### config.mk
export PLATFORM = asap7
export DESIGN_NAME = deserializador
export DESIGN_NICKNAME = d
export VERILOG_FILES = /design/src/rtl/deserializador.sv
export SDC_FILE = /design/constraint.sdc
export NUM_CORES = 1
export LEC_CHECK = 0
export BUFFER_PORTS_ARGS = -buffer_cell BUFx2_ASAP7_75t_R
export CORE_UTILIZATION = 55
export CORNER = BC
export DETAILED_ROUTE_END_ITERATION = 10
export PLACE_DENSITY = 0.84
export SETUP_SLACK_MARGIN = 20.0
export SLEW_MARGIN = 20
export SYNTH_ARGS = -nofsm -noshare
export SYNTH_HDL_FRONTEND = slang
export SYNTH_SLANG_ARGS = --single-unit
### constraint.sdc
# times in ps, capacitances in fF
create_clock -name clock1M -period 193 [get_ports clock1M]
set_input_delay 48.25 -clock clock1M [delete_from_list [all_inputs] [get_ports clock1M]]
set_output_delay 48.25 -clock clock1M [all_outputs]
set_load 2 [all_outputs]
### src/rtl/deserializador.sv
// Serial-to-parallel front end for the 8x8 queue: assembles MSB-first words
// from a strobed bit stream and offers each one to the queue's enqueue side.
module deserializador #(
  parameter int unsigned DATA_W      = 8,
  parameter int unsigned QUEUE_DEPTH = 8
) (
  input  logic              clock1M,
  input  logic              reset,
  input  logic              data_in,
  input  logic              write_in,
  input  logic [3:0]        len_in,
  input  logic              ack_in,
  output logic [DATA_W-1:0] data_out,
  output logic              data_ready,
  output logic              status_out
);

  localparam int unsigned CNT_W = $clog2(DATA_W);

  typedef enum logic [1:0] {
    COLLECT = 2'd0,
    HOLD    = 2'd1,
    OFFER   = 2'd2
  } state_t;

  state_t              state, state_nxt;
  logic [DATA_W-1:0]   shreg, shreg_nxt;
  logic [DATA_W-1:0]   data_out_nxt;
  logic [CNT_W-1:0]    cnt, cnt_nxt;
  logic                queue_full;

  // Occupancy above the nominal depth is treated as full.
  assign queue_full = (len_in >= 4'(QUEUE_DEPTH));

  // Next-state, shift register and word capture.
  always_comb begin
    state_nxt    = state;
    shreg_nxt    = shreg;
    cnt_nxt      = cnt;
    data_out_nxt = data_out;
    case (state)
      COLLECT: begin
        if (write_in) begin
          shreg_nxt = {shreg[DATA_W-2:0], data_in};
          if (cnt == CNT_W'(DATA_W - 1)) begin
            cnt_nxt      = '0;
            data_out_nxt = {shreg[DATA_W-2:0], data_in};
            state_nxt    = queue_full ? HOLD : OFFER;
          end else begin
            cnt_nxt = cnt + CNT_W'(1);
          end
        end
      end
      HOLD: begin
        if (!queue_full) state_nxt = OFFER;
      end
      OFFER: begin
        // A transfer wins over a queue that fills in the same cycle.
        if (ack_in)          state_nxt = COLLECT;
        else if (queue_full) state_nxt = HOLD;
      end
      default: state_nxt = COLLECT;
    endcase
  end

  // Flow-control outputs are registered from the next state so they line up
  // with the state they describe.
  always_ff @(posedge clock1M or negedge reset) begin
    if (!reset) begin
      state      <= COLLECT;
      shreg      <= '0;
      cnt        <= '0;
      data_out   <= '0;
      data_ready <= 1'b0;
      status_out <= 1'b1;
    end else begin
      state      <= state_nxt;
      shreg      <= shreg_nxt;
      cnt        <= cnt_nxt;
      data_out   <= data_out_nxt;
      data_ready <= (state_nxt == OFFER);
      status_out <= (state_nxt == COLLECT);
    end
  end

endmodule

==> After elaboration in Yosys (flattened, before gate mapping) <==
Cells that the tools add are included.
{ "word_totals": {"register_bits": 22, "output_inout_bits": 10} }
{ "op_classes": {"n_addsub": 1, "n_lt_le_gt_ge": 1, "n_eq_ne": 4, "n_mux": 8, "n_reduce_logical": 4} }
{ "op_table": {"columns": ["op", "n"], "rows": [
  ["2-to-1 mux 2 bit", 6],
  ["one-hot mux 2 bit (3 select lines)", 1],
  ["equality test 2 bit, second input constant", 2],
  [">= comparator 4 bit, second input constant", 1],
  ["logical NOT 2 bit", 2],
  ["adder 3 x 1 -> 3 bit, second input constant", 1],
  ["equality test 3 bit, second input constant", 1],
  ["2-to-1 mux 3 bit", 1],
  ["AND reduction 3 bit", 1],
  ["equality test 2 x 1 -> 1 bit, second input constant", 1],
  ["AND reduction 2 bit", 1]
]} }

==> Longest topological paths before layout <==
Gate-level depths: netlist of the first run.
{ "depth": {"depth_word": 6, "mapped_depth": 6, "ltp_nobuf": 3} }

==> Worst setup path after synthesis of the first run <==
OpenSTA, ideal clock, no wires.
{ "synth_timing": {"kind": "register to register", "start": "register cnt[0]", "end": "register state[0]", "setup_ps": 14.7, "arrival_ps": 140.7, "slack_ps": 37.6, "path_stages_with_launch": 6, "period_less_slack_ps": 155.4, "path_cell_list": "DFFASRHQNx1 -> OR3x1 -> BUFx6f -> NOR2x2 -> BUFx12f -> OA31x2"} }
{ "synth_via": {"elab_chain_cells": 4} }
{ "synth_lines": {"columns": ["item", "line", "text"], "rows": [
  ["start: declaration", "29", "logic [CNT_W-1:0] cnt, cnt_nxt;"],
  ["start signal: assignment", "79", "cnt <= cnt_nxt;"],
  ["equality test 3 bit", "45", "if (cnt == CNT_W'(DATA_W - 1)) begin"],
  ["2-to-1 mux 2 bit", "45", null],
  ["2-to-1 mux 2 bit", "43", "if (write_in) begin"],
  ["one-hot mux 2 bit (3 select lines)", "41", "case (state)"],
  ["net state_nxt[0]", "26", "state_t state, state_nxt;"],
  ["end signal: assignment", "77", "state <= state_nxt;"],
  ["end: declaration", "26", null]
]} }
The timed path passes the listed nets, and every way through them passes these cells.
A chain may end at the register's enable or synchronous reset.

==> Worst setup path after layout of the first run <==
{ "layout_timing": {"start": "register data_ready", "end": "output port data_ready"} }
{ "layout_lines": {"columns": ["item", "line", "text"], "rows": [
  ["start: declaration", "14", "output logic data_ready,"],
  ["start signal: assignment", "81", "data_ready <= (state_nxt == OFFER);"]
]} }
No word-level cell between the ends.

==> results of run 1 <==
## metrics by stage
| step | worst slack (ps) | utilization, % | instance area, um^2 | power, uW |
|---|---|---|---|---|
| final | 28.1 | 71.4 | 17.6 | 740 |
| after global routing | 23.6 | 71.4 | 17.6 | 766 |
| after CTS | 28.6 | 71.4 | 17.6 | 743 |
| after detailed placement | 29.3 | 69.2 | 17.1 | 636 |
| after global placement | 31.7 | 69.2 | 17.1 | 628 |
| after floorplan | 37.6 | - | 15.5 | 598 |
## cell type report
class	instances	area, um^2
clock buffers	4	0.452
repair buffers	20	1.53
multi-input cells	43	5.18
flip-flops and latches	21	7.96
inverters	12	0.525
fillers	112	7.06
tie cells	21	0.919
well taps	36	1.05
## cells in the final DEF, fill, tap and decap left out
master and count:
OR3x1 2, NOR2x1 1, INVx1 12, NAND2x1 1, AND3x1 1, OAI21x1 1
BUFx2 18, AOI21x1 13, OR3x2 1, NOR3x1 1, NOR2x2 1, AND2x2 1
OA21x2 9, XOR2x1 2, AND4x1 6, NAND3x2 1, DFFASRHQNx1 21, OA31x2 2
TIEHIx1 21, BUFx12 1, BUFx3 5
## logic make-up after synthesis
logic type | Yosys count
AND/OR/NAND/NOR | 16
XOR/XNOR | 2
AO/OA/AOI/OAI | 25
other | 1
buffers and inverters | 18
flip-flops | 21
## report_power, final
part | switching [uW] | internal, uW
logic | 155 | 145
registers | 64.8 | 269
clock network | 50.3 | 56.2
## flip-flops by register name, summed over array words and instances, names as in the netlist
name	count
data_out	8
shreg	7
cnt	3
data_ready	1
state	1
status_out	1
## metal layers
layer | share of wire [%] | track usage, %
M7 | 0 | 0
M6 | 0 | 0
M5 | 4.7 | 3.13
M4 | 8.5 | 1.82
M3 | 51 | 11.9
M2 | 35 | 12.1
## critical path, delay by kind of cell, from the launching register on
family / cells / cell delay (ps)
buffers and inverters: 2 / 34
DFF: 1 / 48
## how the worst max path moves through the flow
stage                              to        from  cells past startpoint
after floorplan              state[0]      cnt[0]                      5
after global placement    data_out[4]    write_in                      5
after detailed placement  data_out[4]    write_in                      5
after CTS                  data_ready  data_ready                      2
after global routing       data_ready  data_ready                      2
final                      data_ready  data_ready                      2
## repair_timing
item	in CTS	in global routing
endpoints found under the setup margin	1	0
setup buffers	1	0
resized for setup	0	0
==> impl_metrics.ini, run 1 <==
[final_layout]
area_growth_pct = 20.6
drive_above_1_share_pct = 32.2
n_antenna_cell = 0
nets = 131
instances_no_fill = 157

[setup_path]
max_stage_delay_ps = 48
crit_fanout = 3
cp_slowest_cell = DFFASRHQNx1
timing.rr.start = cnt[0]
cp-start-kind = flip-flop
reg2reg_depth = 3
critPathRequiredTime_ps = 145
crit_path_cell_trace = INVx1 -> BUFx2
worst_r2r_endpoint = state[0]
cp-end-kind = output port
critical_path_class = reg2out
crit_arrival_ps = 117
rrSetupSlack_ps = 31

[sta]
rsz0062_at_grt = no
hold_viol_final = 0
drv_slew = 0
finalCriticalPeriod_ps = 165
worst_slew_pin_slew_ps = 68.6
fmax_ghz = 6.06
tns_ps = 0
max_slew_margin_pct = 78.6
period_share_pct = 85.4
finalSetupViolations = 0
fin_skew_ps = 2.88
whs_ps = 17.3

[clocking]
clock_latency_ps = 35
cts.sinks = 21
ctsLongestPathBuffers = 2
numCtsBuffers = 3
cts_root_buf = BUFx2
cts.clk_slew.worst_paths_ps = 26
ctsHoldBuffers = 0
htree_levels = 1
cts_tree = done

[outcome]
status = finished, final reports clean

[global_route]
grt_pass1_wl_um = 379
grtUsageTotal_pct = 5.89
grt_remaining_overflow = 0
grt_pass1_vias = 879
grt_max_degree = 22

[routing]
route.m3.wl_um = 109
routedWlPerCell_um = 1.36
m4WireLength_um = 18
drc_errors = 0
wl_um = 213
first_pass_iters = 2
ant_nets = 0
routedLengthm2_um = 74
routed-via-count = 865
drtIter0Drc = 19
viasPerCell = 5.51

[logic_synthesis]
synth-seq-cells = 21
ys_warn_count = 1
synth_seq_area_share_pct = 54.5
synth_top_area_cell = DFFASRHQNx1
yosysUniqueCellTypes = 22
synth.most_common_cell = DFFASRHQNx1
yosys.area.top_type_share_pct = 54.5
async_flop_share_pct = 100
synth.area.top_cells = DFFASRHQNx1, AOI21x1, OA21x2
synth_comb_area_leader = compound AO/OA/AOI/OAI gates
avgSynthCellArea_um2 = 0.176
synthTopCellsByCount = DFFASRHQNx1, AOI21x1, INVx1, OA21x2, AND4x1
synth-compound-area-share_pct = 20.5
syn_area_um2 = 14.6
synth_cells = 83
yosys.area_share.xor_xnor_pct = 2.40
synthFlopType = DFFASRHQNx1
synthSimpleGateAreaFrac_pct = 12.6
synth-adder-area-share_pct = 0

[floorplan]
core_um2 = 24.7
initial_core_util_pct = 59.2
rows = 18
fp.dieH_um = 7.15
boundaryPins = 19
fp.dieW_um = 7.15
die_area_um2 = 51.2

[flow_run]
maxCapViolations = 0

[power]
power_density_mw_per_mm2 = 42000
peakVddDrop_mv = 15.0
p_leak_uw = 0.00853

[placement]
gp_congestion = 0.474
portBuffers = 15
dpl.cell_count = 152
hpwl_um = 165

[worst_hold_path]
hold_class = in2async
Note: power is estimated with default switching activity, not from simulation.
==> run 2, diff against run 1 <==
Settings changed: CELL_PAD_IN_SITES_DETAIL_PLACEMENT set to 1, CELL_PAD_IN_SITES_GLOBAL_PLACEMENT set to 1, CORE_MARGIN set to 3, CORE_UTILIZATION 55 to 45.
==> run 2 against run 1 <==
- clock-buffer cell count did not move
- cell count rose by 3.2%
- highest routed layer unchanged
- via count increased by 0.81%
- setup slack got worse by 3.4 ps
- critical path type unchanged
- sequential power barely moved
- sequential share of layout area decreased by 0.33 points
- register-to-register slack hardly changed
- critical path depth grew 1
==> impl_metrics.ini, run 2 (same netlist as run 1, synthesis figures left out) <==
[power]
p_leak_uw = 0.00859
power_density_mw_per_mm2 = 40500
peakVddDrop_mv = 17.2
total_power_uw = 718

[sta]
period_share_pct = 87.2
finalSetupViolations = 0
tns_ps = 0
fin_skew_ps = 2.53
rsz0062_at_grt = no
max_slew_margin_pct = 78.2
worst_slew_pin_slew_ps = 69.8
fmax_ghz = 5.94
drv_slew = 0
finalCriticalPeriod_ps = 168
hold_viol_final = 0

[setup_path]
startpoint = data_ready
timing.rr.start = cnt[0]
crit_arrival_ps = 120
critPathRequiredTime_ps = 145
critical_path_class = reg2out
cp-end-kind = output port
crit_fanout = 3
cp-start-kind = flip-flop
rrSetupSlack_ps = 31

[clocking]
cts.sinks = 21
htree_levels = 1
cts_root_buf = BUFx2
numCtsBuffers = 3
cts_tree = done
cts.clk_slew.worst_paths_ps = 25
clock_latency_ps = 34
ctsLongestPathBuffers = 2

[final_layout]
area_growth_pct = 21.5
nets = 132
n_antenna_cell = 0
instances_no_fill = 162
largest_register = data_out
fill_cells = 210
regArea_um2 = 7.96
reg.largest.list = data_out: 8 flops, shreg: 7 flops, cnt: 3 flops
design_area_um2 = 17.7
multi_input_area_um2 = 5.18
final_util_pct = 58.0
largest_register_ffs = 8
drive_above_1_share_pct = 33.6
final_cell_mix = DFFASRHQNx1, TIEHIx1, BUFx2, AOI21x1, INVx1

[routing]
viasPerCell = 5.38
routedWlPerCell_um = 1.57
wl_um = 255
drtIter0Drc = 13
drc_errors = 0
ant_nets = 0
routed-via-count = 872
first_pass_iters = 4

[floorplan]
fp.dieW_um = 11.7
rows = 20
core_um2 = 30.6
boundaryPins = 19
initial_core_util_pct = 47.7
die_area_um2 = 137
fp.dieH_um = 11.7

[global_route]
grt_pass1_vias = 893
grtUsageTotal_pct = 2.35
grt_pass1_wl_um = 418
grt_remaining_overflow = 0
grt_max_degree = 22

[worst_hold_path]
hold_class = in2async

[placement]
placed_area_um2 = 17.2
gp_congestion = 0.462
portBuffers = 15
hpwl_um = 204
dpl.cell_count = 156

[outcome]
status = finished, final reports clean

[flow_run]
maxCapViolations = 0
[run 2: cell count changes in the layout (fill, tap and decap cells not counted), sizes merged]
| cell | before | now |
|---|---|---|
| BUF | 24 | 25 |
[run 2: area by class of cell]
type                    instances  area share [%]
tie cells                      21            5.18
well taps                      40            6.57
inverters                      12            3.04
clock buffers                   4            1.64
flip-flops and latches         21            44.9
repair buffers                 21            9.53
multi-input cells              43            29.2
[run 2: critical path: stages (launching register included)]
cell and delay (ps):
DFFASRHQNx1 46, BUFx3 18, INVx2 7, BUFx3 14
[run 2: timing repair]
action / in CTS / in global routing
resized for setup: 2 / 0
setup endpoints to repair: 1 / 0
hold buffers: 0 / 0
setup buffers: 2 / 0
[run 2: final timing paths]
kind / depth (start not counted) / end
worst max-delay path: 3 / data_ready
worst min-delay path: 1 / data_out[1]
worst max register to register: 3 / state[0]
worst min register to register: 1 / cnt[2]
max in group asynchronous: 1 / status_out
min in group clock1M: 2 / shreg[0]
[run 2: metrics by stage]
step                worst slack (ps)  hold slack (ps)
detailed placement              30.8             41.3
finish                          24.7             18.5
CTS                             24.2             20.1
floorplan                       37.6             22.5
global route                    21.0             18.4
global placement                31.5             41.1
[run 2: routing by layer]
| metal | GRT usage (%) | routed length (um) |
|---|---|---|
| M2 | 4.72 | 91 |
| M3 | 4.52 | 123 |
| M4 | 1.08 | 22 |
| M5 | 1.17 | 18 |
| M6 | 0 | 0 |
| M7 | 0 | 0 |
[run 2: power breakdown]
group / switching, uW / leakage, uW / internal [uW]
registers: 64.4 / 0.00259 / 269
logic: 156 / 0.00583 / 153
clock network: 48.5 / 0.000174 / 27.8
